### src/rtl/hit_timestamper.sv
// Edge timestamper: tags rise/fall pulses with a free-running coarse counter,
// inserts rollover markers on counter wrap, and buffers words in a FWFT FIFO.
module hit_timestamper #(
  parameter int unsigned CNT_W = 16,
  parameter int unsigned DEPTH = 8
) (
  input  logic                     iClk,
  input  logic                     iRst,
  input  logic                     iRise,
  input  logic                     iFall,
  output logic [CNT_W+1:0]         oData,
  output logic                     oValid,
  input  logic                     iReady,
  output logic [$clog2(DEPTH):0]   oCount,
  output logic                     oOverflow
);

  localparam int unsigned AW = $clog2(DEPTH);
  localparam logic [AW:0] FULL_CNT = (AW+1)'(DEPTH);

  typedef logic [CNT_W+1:0] word_t;

  logic [CNT_W-1:0] cnt_q;
  logic             wrap_q;
  logic             pend_q, pend_d;
  logic             ovf_q, ovf_d;
  logic [AW-1:0]    wr_q, rd_q;
  logic [AW:0]      count_q, count_d;
  word_t            mem_q [DEPTH];

  logic  full, push, pop, edge_w;
  word_t wdata;

  // wrap_q marks the cycle the counter reads 0 because it wrapped, not because
  // it was just reset, so a marker is never emitted right after reset.
  always_comb begin
    full    = (count_q == FULL_CNT);
    pop     = (count_q != '0) && iReady;
    edge_w  = iRise | iFall;
    push    = 1'b0;
    wdata   = '0;
    pend_d  = pend_q;
    ovf_d   = ovf_q;
    if (edge_w) begin
      wdata = {iFall, iRise, cnt_q};
      if (full) ovf_d = 1'b1;
      else      push  = 1'b1;
      if (wrap_q) begin
        if (pend_q) ovf_d = 1'b1;
        pend_d = 1'b1;
      end
    end else if (pend_q || wrap_q) begin
      if (pend_q && wrap_q) ovf_d = 1'b1;
      if (full) begin
        pend_d = 1'b1;
      end else begin
        push   = 1'b1;
        pend_d = 1'b0;
      end
    end
    count_d = count_q + (AW+1)'(push) - (AW+1)'(pop);
  end

  always_ff @(posedge iClk) begin
    if (iRst) begin
      cnt_q   <= '0;
      wrap_q  <= 1'b0;
      pend_q  <= 1'b0;
      ovf_q   <= 1'b0;
      wr_q    <= '0;
      rd_q    <= '0;
      count_q <= '0;
    end else begin
      cnt_q   <= cnt_q + CNT_W'(1);
      wrap_q  <= &cnt_q;
      pend_q  <= pend_d;
      ovf_q   <= ovf_d;
      wr_q    <= wr_q + AW'(push);
      rd_q    <= rd_q + AW'(pop);
      count_q <= count_d;
    end
  end

  always_ff @(posedge iClk) begin
    if (!iRst && push) mem_q[wr_q] <= wdata;
  end

  assign oData     = mem_q[rd_q];
  assign oValid    = (count_q != '0);
  assign oCount    = count_q;
  assign oOverflow = ovf_q;

endmodule

### config.mk
export PLATFORM = ihp-sg13g2
export DESIGN_NAME = hit_timestamper
export DESIGN_NICKNAME = d
export VERILOG_FILES = /design/src/rtl/hit_timestamper.sv
export SDC_FILE = /design/constraint.sdc
export NUM_CORES = 1
export LEC_CHECK = 0
export BUFFER_PORTS_ARGS = -buffer_cell sg13g2_buf_2
export CORE_ASPECT_RATIO = 1.1
export CORE_UTILIZATION = 45
export CTS_CLUSTER_SIZE = 5
export DETAILED_ROUTE_END_ITERATION = 8
export SKIP_LAST_GASP = 1
export SLEW_MARGIN = 5
export SYNTH_ARGS = -nofsm -noshare
export SYNTH_HDL_FRONTEND = slang
export SYNTH_SLANG_ARGS = --single-unit
### constraint.sdc
create_clock -name iClk -period 2.3 [get_ports iClk]
set_input_delay 0.23 -clock iClk [delete_from_list [all_inputs] [get_ports iClk]]
set_output_delay 0.23 -clock iClk [all_outputs]
set_load 0.005 [all_outputs]
### ihp-sg13g2_excerpts/config.mk
# From ihp-sg13g2/config.mk (excerpt)
# A value set with ?= is a default, which the design's own settings replace.
export DONT_USE_CELLS += \
sg13g2_lgcp_1 \
sg13g2_sighold \
sg13g2_slgcp_1 \
sg13g2_dfrbp_2
export MIN_ROUTING_LAYER    ?= Metal2
export MAX_ROUTING_LAYER    ?= Metal5
### ihp-sg13g2_excerpts/tech.lef
# From ihp-sg13g2/lef/sg13g2_tech.lef (excerpt)
LAYER Metal2
  TYPE ROUTING ;
  DIRECTION VERTICAL ;
  PITCH 0.48 ;
  WIDTH 0.20 ;
END Metal2
LAYER Metal3
  TYPE ROUTING ;
  DIRECTION HORIZONTAL ;
  PITCH 0.42 ;
  WIDTH 0.20 ;
END Metal3
LAYER Metal4
  TYPE ROUTING ;
  DIRECTION VERTICAL ;
  PITCH 0.48 ;
  WIDTH 0.20 ;
END Metal4
LAYER Metal5
  TYPE ROUTING ;
  DIRECTION HORIZONTAL ;
  PITCH 0.42 ;
  WIDTH 0.20 ;
END Metal5
# From ihp-sg13g2/lef/sg13g2_stdcell.lef (excerpt)
SITE CoreSite
  CLASS CORE ;
  SIZE 0.48 BY 3.78 ;
END CoreSite
### ihp-sg13g2_excerpts/setRC.tcl
# From ihp-sg13g2/setRC.tcl (excerpt)
# Resistance in kohm and capacitance in pF, per um of wire. Final timing uses extracted values instead.
set_layer_rc -layer Metal2 -resistance 2.53519E-03 -capacitance 1.69121E-04
set_layer_rc -layer Metal3 -resistance 1.54329E-03 -capacitance 1.82832E-04
set_layer_rc -layer Metal4 -resistance 6.31424E-04 -capacitance 1.66454E-04
set_layer_rc -layer Metal5 -resistance 6.84051E-04 -capacitance 8.57431E-05
set_wire_rc -signal -resistance 2.07259E-03 -capacitance 1.73072E-04
set_wire_rc -clock -resistance 2.48603E-03 -capacitance 1.44812E-04
### ihp-sg13g2_excerpts/cells.lib
/* Excerpt of the cell library that the flow read, with its values unchanged. It holds, for a
   selection of cell families, the type with the most instances after synthesis of the first run.
   Some cells of the worst setup path after synthesis of the first run are included. Some of that
   path's arcs have their delay table, with only the index points near the path's slews and loads.
   Where several tables fit an arc's edges, the slowest sets its delay; tables that set no delay on
   this path are left out. Other cells, attributes and tables are omitted. */
/* ihp-sg13g2/lib/sg13g2_stdcell_typ_1p20V_25C.lib */
library (sg13g2_stdcell_typ_1p20V_25C) {
  delay_model : table_lookup;
  capacitive_load_unit (1,pf);
  leakage_power_unit : "1pW";
  time_unit : "1ns";
  voltage_unit : "1V";
  input_threshold_pct_fall : 50;
  input_threshold_pct_rise : 50;
  nom_temperature : 25;
  nom_voltage : 1.2;
  output_threshold_pct_fall : 50;
  output_threshold_pct_rise : 50;
  slew_lower_threshold_pct_fall : 20;
  slew_lower_threshold_pct_rise : 20;
  slew_upper_threshold_pct_fall : 80;
  slew_upper_threshold_pct_rise : 80;
  operating_conditions (sg13g2_stdcell_typ_1p20V_25C) {
    process : 1;
    temperature : 25;
    voltage : 1.2;
  }
  lu_table_template (TIMING_DELAY_7x7ds1) {
    variable_1 : input_net_transition;
    variable_2 : total_output_net_capacitance;
  }
  cell (sg13g2_buf_2) {
    area : 9.072;
    pin (X) {
      direction : "output";
      function : "A";
      timing () {
        related_pin : "A";
        timing_sense : positive_unate;
        timing_type : combinational;
        cell_rise (TIMING_DELAY_7x7ds1) {
          index_1 ("0.0186, 0.0966, 0.174");
          index_2 ("0.001, 0.0468, 0.078, 0.1296");
          values ( \
            "0.0560683, 0.126202, 0.169967, 0.241918", \
            "0.0935084, 0.164723, 0.20844, 0.280341", \
            "0.117733, 0.190429, 0.234213, 0.306203" \
          );
        }
      }
    }
    pin (A) {
      direction : "input";
      capacitance : 0.00261926;
    }
  }
  cell (sg13g2_dfrbpq_1) {
    area : 48.9888;
    cell_leakage_power : 510.516;
    pin (Q) {
      direction : "output";
      function : "IQ";
      timing () {
        related_pin : "CLK";
        timing_sense : non_unate;
        timing_type : rising_edge;
        cell_rise (TIMING_DELAY_7x7ds1) {
          index_1 ("0.0186, 0.0966, 0.174");
          index_2 ("0.001, 0.0234");
          values ( \
            "0.156312, 0.221556", \
            "0.193883, 0.259702", \
            "0.219552, 0.28525" \
          );
        }
      }
    }
    pin (CLK) {
      direction : "input";
      capacitance : 0.00276968;
    }
    pin (D) {
      direction : "input";
      capacitance : 0.00141962;
    }
    pin (RESET_B) {
      direction : "input";
      capacitance : 0.00508666;
    }
    ff (IQ,IQN) {
      clear : "RESET_B'";
      clocked_on : "CLK";
      next_state : "D";
    }
  }
  cell (sg13g2_mux2_1) {
    area : 18.144;
    cell_leakage_power : 246.339;
    pin (X) {
      direction : "output";
      function : "(!S*A0)+(S*A1)";
      timing () {
        related_pin : "A1";
        timing_sense : positive_unate;
        timing_type : combinational;
        cell_fall (TIMING_DELAY_7x7ds1) {
          index_1 ("0.0186, 0.0966");
          index_2 ("0.001, 0.0234");
          values ( \
            "0.0969935, 0.171768", \
            "0.128675, 0.204437" \
          );
        }
      }
    }
    pin (A0) {
      direction : "input";
      capacitance : 0.00278055;
    }
    pin (A1) {
      direction : "input";
      capacitance : 0.00288461;
    }
    pin (S) {
      direction : "input";
      capacitance : 0.00505031;
    }
  }
  cell (sg13g2_mux4_1) {
    area : 38.1024;
    pin (X) {
      direction : "output";
      function : "(A0*(!S0*!S1))+(A1*(S0*!S1))+(A2*(!S0*S1))+(A3*(S0*S1))";
      timing () {
        related_pin : "S0";
        timing_sense : negative_unate;
        timing_type : combinational;
        when : "(A2 * !A3 * S1)";
        cell_fall (TIMING_DELAY_7x7ds1) {
          index_1 ("0.0966, 0.174, 0.3294");
          index_2 ("0.001, 0.0234");
          values ( \
            "0.234428, 0.315231", \
            "0.259685, 0.3404", \
            "0.296848, 0.377372" \
          );
        }
      }
    }
    pin (A0) {
      direction : "input";
      capacitance : 0.0027824;
    }
    pin (A1) {
      direction : "input";
      capacitance : 0.00275974;
    }
    pin (A2) {
      direction : "input";
      capacitance : 0.00278105;
    }
    pin (A3) {
      direction : "input";
      capacitance : 0.00284281;
    }
    pin (S0) {
      direction : "input";
      capacitance : 0.00824878;
    }
    pin (S1) {
      direction : "input";
      capacitance : 0.00501805;
    }
  }
  cell (sg13g2_nor2_1) {
    area : 7.2576;
    cell_leakage_power : 82.9235;
    pin (Y) {
      direction : "output";
      function : "!(A+B)";
    }
    pin (A) {
      direction : "input";
      capacitance : 0.00304068;
    }
    pin (B) {
      direction : "input";
      capacitance : 0.00291906;
    }
  }
}
After elaboration in Yosys (flattened, before gate mapping). Memory sizes are Yosys's and may differ from the RTL's. A register that Yosys moved wholly into a read port is not among the register bits. Index checks and enable logic that the tools add are counted. Widths: inputs -> output; s select.

Add/subtract/negate cells: 5. Reductions and logical operators: 11. Bitwise operators: 1. Multiplexer cells: 17. Equal/unequal tests: 2.

Operators by type and width (count): $mux 18 (1); $add 16x1->16 const B (1); $reduce_and 16->1 (1); $mux 1 (15); $add 3x1->3 (2); $add 4x1->4 (1); $eq 4x4->1 const B (1); $reduce_and 2->1 (2); $reduce_bool 2->1 (2); $reduce_bool 4->1 (1); $sub 4x1->4 (1); $logic_and 1x1->1 (3); $mux 3 (1); $ne 2x2->1 const B (1); $logic_not 1->1 (1); $logic_or 1x1->1 (1); $or 1x1->1 (1).

Bits in registers: 29. Logic and storage cells: 44. Input port bits: 5. Memories: 1. Memory bits (writable): 144. Output and inout port bits: 24.

Memory list: mem_q (words 8, width 18, read ports 1, clocked after Yosys merged registers in 1, wr ports 1, line 29) `word_t mem_q [DEPTH];`.

Logic depth before layout (Yosys ltp). Gate-level depths: netlist of the first run.

Word-level depth: 7. Mapped depth: 8. Gate-level depth less buffers: 5.

Worst setup path before layout of the first run. Ideal clock, no wire load.

Kind: reg2out. From: reg rd_q[2] (netlist name). To: out oData[0]. Data required time: 2.070 ns. Cell stages (with the launch flop): 5. Setup slack: 1.094 ns. Buffers on the path: 2. Arrival: 0.976 ns. Cell sequence: dfrbpq_1 -> buf_2 -> buf_2 -> mux4_1 -> mux2_1.

RTL lines: end: declaration (line 11) `output logic [CNT_W+1:0] oData,`.

Use of the excerpt's cells after synthesis of the first run.
Instances and area: dfrbpq_1 (count 173, area of all instances 8475.1 um^2); mux2_1 (count 164, area of all instances 2975.6 um^2); mux4_1 (count 36, area of all instances 1371.7 um^2); nor2_1 (count 36, area of all instances 261.3 um^2); buf_2 (count 5, area of all instances 45.4 um^2); types not in the excerpt (28) (count 155, area of all instances 1789.0 um^2); all cells (count 569, area of all instances 14918.0 um^2).

Slew, load and delay along the worst setup path after synthesis of the first run. Ideal clock, no wire load.

Kind: reg2out. Launch clock arrival: 0.0000 ns.

Arcs: dfrbpq_1 (pins CLK -> Q, transitions rise -> rise, input slew 0.0000 ns, output load 0.0027 pF, arc delay 0.1522 ns, arrival at the output 0.1522 ns); buf_2 (pins A -> X, transitions rise -> rise, input slew 0.0235 ns, output load 0.0768 pF, arc delay 0.1707 ns, arrival at the output 0.3229 ns); buf_2 (pins A -> X, transitions rise -> rise, input slew 0.1647 ns, output load 0.0983 pF, arc delay 0.2594 ns, arrival at the output 0.5824 ns); mux4_1 (pins S0 -> X, transitions rise -> fall, input slew 0.2086 ns, output load 0.0028 pF, arc delay 0.2746 ns, arrival at the output 0.8570 ns); mux2_1 (pins A1 -> X, transitions fall -> fall, input slew 0.0408 ns, output load 0.0050 pF, arc delay 0.1194 ns, arrival at the output 0.9764 ns).

Arrival: 0.9764 ns. Data required time: 2.0700 ns. Setup slack: 1.0936 ns.

==> qor.yml, run 1 <==
run_status:
  status: "finished, violations left"
  violations: "max-fanout violations"
place:
  dpl_worst_slack_ps: 482
  dpl_cell_area_mm2: 0.0161
  place_congestion: 0.469
  dp_cells: 762
  port_buffers: 28
  hpwl_um: 17500
grt:
  grt_max_degree: 17
  grt_pass1_wl_um: 37600
  track_usage_pct: 7.09
  grt_pass1_vias: 5266
  antenna_found_initial: 0
  grt-ovfl-total: 0
timing:
  skew_ps: 4.74
  finalCritPeriodShare_pct: 78.0
  fin_crit_ps: 1790
  rsz0062_at_grt: "no"
  setup_ws_ps: 506
  setup_viol: 0
  hold_ws_ps: 33.9
  hold_violations: 0
  tns_ps: 0
  clock.fmax_mhz: 558
  drv_fanout: 1
  maxSlewViolCount: 0
  slew_headroom_pct: 70.6
  worst_pin_slew_ps: 738
pwr:
  p_leak_nw: 1060
  vdd_drop_max_v: 0.00759
  total_power_mw: 8.02
  p_per_area_mw_per_mm2: 455
detailed_routing:
  vias_per_cell: 5.73
  final_antenna_net_count: 0
  metal2_length_um: 12900
  post_drt_wl_per_cell_um: 29.2
  drc: 0
  wl_metal3_um: 10900
  dr.pass1.iters: 4
  via_count: 4721
  dr_wl_metal4_um: 213
  initialDrtViolationCount: 141
  totalWireLength_um: 24100
layout:
  fin_area_mm2: 0.0176
  multi_input_area_mm2: 0.00568
  num_antenna_cells: 0
  utilization_pct: 53.8
  register_area_mm2: 0.00848
  layout.cells.non_filler: 824
  drive_above_1_share_pct: 10.9
  fin_nets: 818
  fillers: 1695
  syn2layout_area_growth_pct: 18.2
cts:
  clkSinkCount: 173
  clock_latency_ps: 370
  h-tree-depth: 5
  holdBufCountCts: 0
  cts_tree: "built"
  cts_buffers: 49
  cts_root_buffer: "buf_8"
  cts_setup_buffers: 0
  cts_resized: 0
  clk_pin_slew_worst_paths_ps: 30
  clockBufferDepth: 3
synthesis:
  syn_inst: 569
  avgSynthCellArea_um2: 26.2
  synth_seq_cells: 173
  ys_warn_count: 1
  yosysSeqAreaShare_pct: 56.8
  synth_cell_types: 33
  synthesis.area_mm2: 0.0149
min_path:
  min_path_type: "in -> reg"
floorplanning:
  core_area_mm2: 0.0327
  die_h_um: 226
  start_util_pct: 45.6
  die_area_mm2: 0.0471
  tapCellCount: 0
  io_pins: 29
  dieWidth_um: 209
  rows: 50
critical_path:
  arrival_ps: 1560
  r2r_slack_ps: 530
  endpoint_kind: "output port"
  cp_data_required_time_ps: 2070
  critPathKind: "reg -> out"
  worstPathMaxFanout: 8
  setup.worst_path.start_class: "flop"
flow_run:
  drv_cap: 0
-- where the power goes --
group          internal, mW  total (mW)  switching (mW)
clock network          2.08        3.06           0.981
logic                 0.293       0.509           0.216
registers              4.36        4.45          0.0844
-- flip-flops by register name (all words and copies together) (netlist names) --
register and cells:
mem_q 144, cnt_q 16, oCount 4, rd_q 3
wr_q 3, oOverflow 1, pend_q 1, wrap_q 1
-- final cells by class --
class	count	share of cell area, %
multi-input combinational	335	32.2
timing repair buffer	73	3.38
sequential	173	48.1
clock inverter	13	0.401
clock buffer	49	8.53
inverter	8	0.247
tie	173	7.12
-- metal layers --
metal,part of all wire [%],up-vias,global-route usage [%]
Metal1,-,2539,-
Metal3,45,48,11.9
Metal5,0.12,-,0
Metal2,54,2130,16.9
Metal4,0.89,4,0
-- worst max-delay path, cell delays in order, from the launching register on --
cell and delay [ps]:
dfrbpq_1 230, buf_1 230, buf_1 300, mux4_1 210
mux2_1 130, buf_2 80
-- cells by family after synthesis --
| logic type | after synthesis | synth area share [%] |
|---|---|---|
| AO/OA/AOI/OAI | 9 | 0.681 |
| XOR/XNOR | 22 | 2.14 |
| buffers and inverters | 60 | 5.04 |
| flip-flops | 173 | 56.8 |
| multiplexers | 200 | 29.1 |
| other | 1 | 0.0486 |
| AND/OR/NAND/NOR | 104 | 6.14 |
-- worst paths after layout --
check / startpoint / endpoint / cells after the start
worst max-delay path: rd_q[0] / oData[17] / 5
worst max register to register: oCount[2] / mem_q[6][2] / 5
worst min-delay path: iRst / wr_q[1] / 2
worst min register to register: mem_q[2][6] / mem_q[2][6] / 1
-- placed cells by master (no fill, tap or decap) --
cell      count
inv_1        21
buf_8        33
nor4_1        6
nand4_1       6
and3_1        1
buf_16       16
nor2b_2       1
xor2_1        7
nor2b_1      16
nor2_1       36
nor3_1        6
o21ai_1       1
a221oi_1      2
or3_1         1
and4_1        1
a21o_1        1
nor2_2        2
a21oi_2       1
mux2_1      164
mux4_1       36
a21oi_1       4
buf_2        36
nand3b_1      1
dfrbpq_1    173
nand3_1      10
buf_1        37
tiehi       173
nand2_1      11
nor4_2        1
nand2b_1      3
and2_1        2
xnor2_1      15
-- Yosys cell counts, drive strengths merged --
cell type / instances / area share [%]
tiehi: 1 / 0.049
or3: 1 / 0.085
xor2: 7 / 0.68
and4: 1 / 0.097
a21oi: 5 / 0.34
buf: 52 / 4.7
nand3: 10 / 0.61
xnor2: 15 / 1.5
mux4: 36 / 9.2
nand2: 11 / 0.54
nor3: 6 / 0.36
nor4: 7 / 0.58
dfrbpq: 173 / 57
nor2b: 17 / 1.1
inv: 8 / 0.29
and2: 2 / 0.12
and3: 1 / 0.085
nand3b: 1 / 0.085
nand2b: 3 / 0.18
nand4: 6 / 0.44
o21ai: 1 / 0.061
nor2: 38 / 1.9
a21o: 1 / 0.085
mux2: 164 / 20
a221oi: 2 / 0.19
No activity file was read; power rests on OpenSTA's default activity.
==> run 2, diff against run 1 <==
--- a/config.mk
+++ b/config.mk
@@ -10,6 +10,7 @@
 export CORE_UTILIZATION = 45
 export CTS_CLUSTER_SIZE = 5
 export DETAILED_ROUTE_END_ITERATION = 8
+export PLACE_DENSITY = 0.66
 export SKIP_LAST_GASP = 1
 export SLEW_MARGIN = 5
 export SYNTH_ARGS = -nofsm -noshare
==> constraint.sdc (replaced) <==
create_clock -name iClk -period 1.5 [get_ports iClk]
set_input_delay 0.15 -clock iClk [delete_from_list [all_inputs] [get_ports iClk]]
set_output_delay 0.15 -clock iClk [all_outputs]
set_load 0.005 [all_outputs]
==> qor.yml, run 2 (synthesis results as in run 1) <==
layout:
  final_common_cell: "tiehi"
  utilization_pct: 55.0  # was 53.8%
  fin_nets: 837  # was 818
  layout.cells.non_filler: 843  # was 824
  num_antenna_cells: 0  # unchanged
  syn2layout_area_growth_pct: 20.7  # was 18.2%
  final_cell_mix: "tiehi, dfrbpq_1, mux2_1"  # was dfrbpq_1, tiehi, mux2_1
  fillers: 1664  # was 1695
  drive_above_1_share_pct: 13.2  # was 10.9%
  largest_reg_flops: 144  # unchanged
  largest_register: "mem_q"  # unchanged
  fin_area_mm2: 0.0180  # was 0.0176 mm2
cts:
  clockBufferDepth: 3  # unchanged
  h-tree-depth: 5  # unchanged
  clkSinkCount: 173  # unchanged
  holdBufCountCts: 0  # unchanged
  cts_tree: "built"  # unchanged
  clk_pin_slew_worst_paths_ps: 30  # about the same
  cts_buffers: 49  # unchanged
  cts_root_buffer: "buf_8"  # unchanged
  clock_latency_ps: 380  # was 370 ps
critical_path:
  critPathKind: "reg -> out"  # unchanged
  worstSetupEndpoint: "oData[16]"  # was oData[17]
  endpoint_kind: "output port"  # unchanged
  arrival_ps: 1280  # was 1560 ps
  cp_data_required_time_ps: 1350  # was 2070 ps
  setup.worst_path.start_class: "flop"  # unchanged
  rr_endpoint: "mem_q[2][3]"  # was mem_q[6][2]
  r2r_start: "pend_q"  # was oCount[2]
  cp-startpoint: "rd_q[2]"  # was rd_q[0]
  r2r_slack_ps: 140  # was 530 ps
  rr_worst_depth: 6  # was 5
  worstPathMaxFanout: 8  # unchanged
timing:
  finalCritPeriodShare_pct: 95.2
  setup_ws_ps: 71.4  # was 506 ps
  hold_violations: 0  # unchanged
  rsz0062_at_grt: "yes"  # was no
  slew_headroom_pct: 82.1  # was 70.6%
  hold_ws_ps: 74.2  # was 33.9 ps
  maxSlewViolCount: 0  # unchanged
  worst_pin_slew_ps: 448  # was 738 ps
  skew_ps: 10.0  # was 4.74 ps
  clock.fmax_mhz: 700
  setup_viol: 0  # unchanged
  drv_fanout: 1  # unchanged
  tns_ps: 0  # unchanged
  fin_crit_ps: 1430
pwr:
  power_switching_mw: 1.97  # was 1.28 mW
  swShare_pct: 16.0  # about the same
  p_comb_share_pct: 6.7  # was 6.4%
  p_leak_nw: 1040  # was 1060 nW
  clock_power_share_pct: 38.0  # was 38.2%
  vdd_drop_max_v: 0.0282  # was 0.00759 V
  p_int_mw: 10.4  # was 6.73 mW
  total_power_mw: 12.3  # was 8.02 mW
  p_per_area_mw_per_mm2: 685  # was 455 mW/mm2
  seqPwrFrac_pct: 55.3  # was 55.5%
grt:
  antenna_found_initial: 0  # unchanged
  track_usage_pct: 7.32  # was 7.09%
  grt_pass1_vias: 5348  # was 5266
  grt_pass1_wl_um: 38700  # was 37600 um
  grt_max_degree: 17  # unchanged
  grt-ovfl-total: 0  # unchanged
detailed_routing:
  via_count: 4833  # was 4721
  dr.pass1.iters: 4  # unchanged
  final_antenna_net_count: 0  # unchanged
  post_drt_wl_per_cell_um: 29.5  # was 29.2 um
  totalWireLength_um: 24900  # was 24100 um
  initialDrtViolationCount: 166  # was 141
  drc: 0  # unchanged
  vias_per_cell: 5.73  # about the same
floorplanning:
  tapCellCount: 0  # unchanged
  io_pins: 29  # unchanged
  dieWidth_um: 209  # unchanged
  die_area_mm2: 0.0471  # unchanged
  start_util_pct: 45.6  # unchanged
  die_h_um: 226  # unchanged
  core_area_mm2: 0.0327  # unchanged
  rows: 50  # unchanged
place:
  dpl_cell_area_mm2: 0.0163  # was 0.0161 mm2
  dp_cells: 780  # was 762
  hpwl_um: 18600  # was 17500 um
  port_buffers: 28  # unchanged
  place_congestion: 0.473  # was 0.469
  dpl_worst_slack_ps: 24.5  # was 482 ps
run_status:
  status: "finished, violations left"  # unchanged
  violations: "max-fanout violations"  # unchanged
flow_run:
  drv_cap: 0  # unchanged
min_path:
  worstHoldStart: "iReady"  # was iRst
  hold-path-cell-count: 4  # was 2
  min_path_type: "in -> reg"  # unchanged
==> run 2: cell count changes in the layout (fill, tap and decap cells not counted), sizes merged <==
cell | before | now
buf | 122 | 141
==> run 2: critical path, stage by stage (launching register included) <==
cell and delay, ps:
dfrbpq_2 210, buf_8 110, buf_4 140, mux4_1 240, mux2_1 120, buf_2 80
==> run 2: final cells by class <==
type,instances,area [um2],area share (%)
Inverter,8,43.5,0.242
Clock inverter,13,70.8,0.393
Timing Repair Buffer,92,963,5.35
Clock buffer,49,1500,8.35
Tie cell,173,1260,6.97
Multi-Input combinational cell,335,5700,31.6
Sequential cell,173,8480,47.1
==> run 2: routing by layer <==
metal   wire length, um  global-route usage, %
Metal5                0                      0
Metal3            10500                   11.3
Metal2            14000                   18.6
Metal4              352                 0.0460
==> run 2: worst min path at each step <==
stage          slack (ps)           end
3_5_place_dp          310   mem_q[5][0]
3_3_place_gp          310   mem_q[4][4]
5_1_grt                70       rd_q[0]
6_report               70       rd_q[0]
4_1_cts                60       rd_q[0]
2_1_floorplan         300  mem_q[6][10]
==> run 2: timing repair <==
| item | CTS | global route |
|---|---|---|
| setup endpoints to repair | 17 | 33 |
| resized for setup | 6 | 8 |
| setup buffers | 0 | 1 |
| pin swaps | 0 | 1 |
==> run 2: power groups by stage <==
stage | combinational [mW] | clock, mW | sequential (mW)
after floorplan | 0.650 | 0 | 6.82
after global placement | 0.809 | 0 | 6.87
after detailed placement | 0.822 | 0 | 6.88
after CTS | 0.829 | 4.74 | 6.82
after global routing | 0.909 | 4.94 | 6.85
final | 0.827 | 4.69 | 6.82
==> run 3, diff against run 2 <==
--- a/config.mk
+++ b/config.mk
@@ -5,12 +5,14 @@
 export SDC_FILE = /design/constraint.sdc
 export NUM_CORES = 1
 export LEC_CHECK = 0
+export ABC_AREA = 1
 export BUFFER_PORTS_ARGS = -buffer_cell sg13g2_buf_2
 export CORE_ASPECT_RATIO = 1.1
 export CORE_UTILIZATION = 45
 export CTS_CLUSTER_SIZE = 5
 export DETAILED_ROUTE_END_ITERATION = 8
 export PLACE_DENSITY = 0.66
+export SETUP_SLACK_MARGIN = 0.5
 export SKIP_LAST_GASP = 1
 export SLEW_MARGIN = 5
 export SYNTH_ARGS = -nofsm -noshare
==> qor.yml, run 3 <==
detailed_routing:
  initialDrtViolationCount: 398  # was 166
  totalWireLength_um: 32000  # was 24900 um
  dr.pass1.iters: 4  # unchanged
  vias_per_cell: 5.50  # was 5.73
  via_count: 7551  # was 4833
  post_drt_wl_per_cell_um: 23.3  # was 29.5 um
  final_antenna_net_count: 0  # unchanged
  drc: 0  # unchanged
cts:
  clockBufferDepth: 3  # unchanged
  clock_latency_ps: 380  # about the same
  clk_pin_slew_worst_paths_ps: 30  # about the same
  h-tree-depth: 5  # unchanged
  clkSinkCount: 173  # unchanged
  cts_tree: "built"  # unchanged
  cts_buffers: 49  # unchanged
  cts_root_buffer: "buf_8"  # unchanged
timing:
  finalCritPeriodShare_pct: 98.7  # was 95.2%
  fin_crit_ps: 1480  # was 1430 ps
  slew_headroom_pct: 90.4  # was 82.1%
  maxSlewViolCount: 0  # unchanged
  clock.fmax_mhz: 676  # was 700 MHz
  setup_viol: 0  # unchanged
  hold_violations: 0  # unchanged
  drv_fanout: 1  # unchanged
  skew_ps: 10.6  # was 10.0 ps
  hold_ws_ps: 134  # was 74.2 ps
  rsz0062_at_grt: "yes"  # unchanged
  worst_pin_slew_ps: 239  # was 448 ps
pwr:
  p_leak_nw: 869  # was 1040 nW
  clock_power_share_pct: 33.1  # was 38.0%
  power_switching_mw: 2.93  # was 1.97 mW
  swShare_pct: 20.6  # was 16.0%
  p_per_area_mw_per_mm2: 650  # was 685 mW/mm2
  p_int_mw: 11.3  # was 10.4 mW
  vdd_drop_max_v: 0.0124  # was 0.0282 V
  seqPwrFrac_pct: 50.2  # was 55.3%
  p_comb_share_pct: 16.7  # was 6.7%
synthesis:
  synthTopCellsByArea: "dfrbpq_1, o21ai_1, nand2_1, inv_1, a21oi_1"  # was dfrbpq_1, mux2_1, mux4_1, nor2_1, buf_8
  synthesis.area_mm2: 0.0148  # was 0.0149 mm2
  synth_cell_types: 22  # was 33
  synth_compound_area_share_pct: 19.1  # was 0.681%
  synth_top_cell_area_share_pct: 57.1  # was 56.8%
  syn_inst: 965  # was 569
  yosys.cell_count.top_type: "o21ai_1"  # was dfrbpq_1
  synth_seq_cells: 173  # unchanged
  muxShareOfSynthArea_pct: 0  # was 29.1%
  synthSimpleGateAreaFrac_pct: 15.7  # was 6.14%
  synthXorXnorAreaFrac_pct: 0.392  # was 2.14%
  ys_warn_count: 1  # unchanged
  yosys.area.top_type: "dfrbpq_1"  # unchanged
  synth_ff_type: "dfrbpq_1"  # unchanged
  synth_commonest_cells: "o21ai_1, nand2_1, dfrbpq_1, inv_1, a21oi_1"  # was dfrbpq_1, mux2_1, mux4_1, nor2_1, buf_1
  yosysSeqAreaShare_pct: 57.1  # was 56.8%
  avgSynthCellArea_um2: 15.4  # was 26.2 um2
  synth_comb_area_leader: "compound AO/OA/AOI/OAI gates"  # was multiplexers
floorplanning:
  start_util_pct: 45.4  # was 45.6%
  rows: 50  # unchanged
  io_pins: 29  # unchanged
  die_area_mm2: 0.0469  # was 0.0471 mm2
  die_h_um: 225  # was 226 um
  core_area_mm2: 0.0327  # about the same
  tapCellCount: 0  # unchanged
  dieWidth_um: 208  # was 209 um
critical_path:
  arrival_ps: 1720  # was 1280 ps
  crit_path_top_delay_cell: "dfrbpq_2"  # was mux4_1
  endpoint_kind: "flop"  # was output port
  worstPathMaxFanout: 2  # was 8
  cpMostUsedCell: "buf_1"
  crit_chain: "nand2_2 -> buf_1 -> buf_1 -> buf_1 -> buf_1 -> buf_1 -> buf_1 -> buf_1 -> buf_1 -> buf_1 -> buf_1 -> buf_1 -> buf_1 -> buf_2 -> nor2_2 -> nor2_1 -> nor3_2"  # was buf_8 -> buf_4 -> mux4_1 -> mux2_1 -> buf_2
  max_stage_delay_ps: 180  # was 240 ps
  setup.worst_path.start_class: "flop"  # unchanged
  cp_data_required_time_ps: 1740  # was 1350 ps
  critPathKind: "reg -> reg"  # was reg -> out
grt:
  grt-ovfl-total: 0  # unchanged
  grt_pass1_wl_um: 48300  # was 38700 um
  grt_pass1_vias: 7428  # was 5348
  grt_max_degree: 17  # unchanged
  track_usage_pct: 8.84  # was 7.32%
  antenna_found_initial: 0  # unchanged
place:
  hpwl_um: 20200  # was 18600 um
  dpl_cell_area_mm2: 0.0168  # was 0.0163 mm2
  port_buffers: 28  # unchanged
  place_congestion: 0.477  # was 0.473
run_status:
  status: "finished, violations left"  # unchanged
  violations: "max-fanout violations"  # unchanged
layout:
  final_common_cell: "o21ai_1"  # was tiehi
  register_area_mm2: 0.00849  # was 0.00848 mm2
  final_cell_mix: "o21ai_1, tiehi, dfrbpq_1"  # was tiehi, dfrbpq_1, mux2_1
  fin_nets: 1368  # was 837
  num_antenna_cells: 0  # unchanged
  syn2layout_area_growth_pct: 47.9  # was 20.7%
  utilization_pct: 67.2  # was 55.0%
  largest_register: "mem_q"  # unchanged
  fillers: 1482  # was 1664
  multi_input_area_mm2: 0.00573  # was 0.00570 mm2
  largest_reg_flops: 144  # unchanged
  fin_area_mm2: 0.0219  # was 0.0180 mm2
  drive_above_1_share_pct: 25.0  # was 13.2%
min_path:
  min_path_type: "in -> reg"  # unchanged
flow_run:
  drv_cap: 0  # unchanged
[run 3: changes by cell type after synthesis, moves of 10 or more]
cell,delta
a22oi_1,+34
nand2b_1,+19
nand2_1,+189
mux2_1,-164
nor3_1,+11
buf_1,+18
mux4_1,-36
inv_1,+108
o21ai_1,+207
buf_8,-10
xnor2_1,-15
nor2b_1,-11
a21oi_1,+58
buf_2,+12
[run 3: layer usage]
metal | vias up | GRT usage, % | share of wire [%] | wire, um
Metal3 | 191 | 13.7 | 40 | 12900
Metal4 | 0 | 0.221 | 3.7 | 1200
Metal2 | 3425 | 22.2 | 56 | 17900
Metal5 | - | 0 | 0 | 0
Metal1 | 3935 | - | - | -
[run 3: power by group through the flow]
stage	combinational, mW	clock, mW	sequential (mW)
final	2.38	4.71	7.16
after global placement	1.52	0	7.20
after global routing	2.62	4.95	7.19
after CTS	2.07	4.74	7.15
after floorplan	1.01	0	7.15
after detailed placement	1.54	0	7.21
[run 3: path summary, 6_finish.rpt]
check,start,slack (ps),endpoint,cells past startpoint
min reg2reg,mem_q[0][10],280,mem_q[0][10],2
min,iRst,130,cnt_q[0],3
max,cnt_q[1],20,cnt_q[3],17
max reg2reg,cnt_q[1],20,cnt_q[3],17
[run 3: logic make-up (layout without fill, tap and decap cells)]
logic type | after synthesis | after routing
AOI/OAI and AO/OA | 305 | 305
buffers and inverters | 180 | 417
and+or+nand+nor | 302 | 302
DFF | 173 | 173
xor gates and xnor gates | 4 | 4
other | 1 | 173
[run 3: final cells by class]
class / instances / share of cell area, %
multi-input cells: 611 / 26.1
inverters: 117 / 3.08
clock buffers: 49 / 6.86
clock inverters: 13 / 0.323
repair buffers: 238 / 19.2
flip-flops and latches: 173 / 38.7
tie cells: 173 / 5.72
[run 3: worst max-delay path, delay by kind of cell (launching register included)]
kind / cells / cell delay, ps
buffers and inverters: 13 / 910
and+or+nand+nor: 4 / 250
DFF: 1 / 180
[run 3: metrics by stage]
step	TNS, ps	total power, mW	setup slack, ps	cells
floorplan	0	8.16	206	1137
global placement	0	8.72	98.8	1208
detailed placement	0	8.75	94.8	1208
CTS	0	14.0	40.7	1350
global route	-290	14.8	-55.1	1374
finish	0	14.3	20.2	1374
[run 3: what timing repair did]
action,4_1_cts,5_1_grt
hold buffers,2,0
resized for setup,285,110
pin swaps,33,47
setup endpoints to repair,177,187
setup buffers,78,24
hold endpoints to repair,2,0
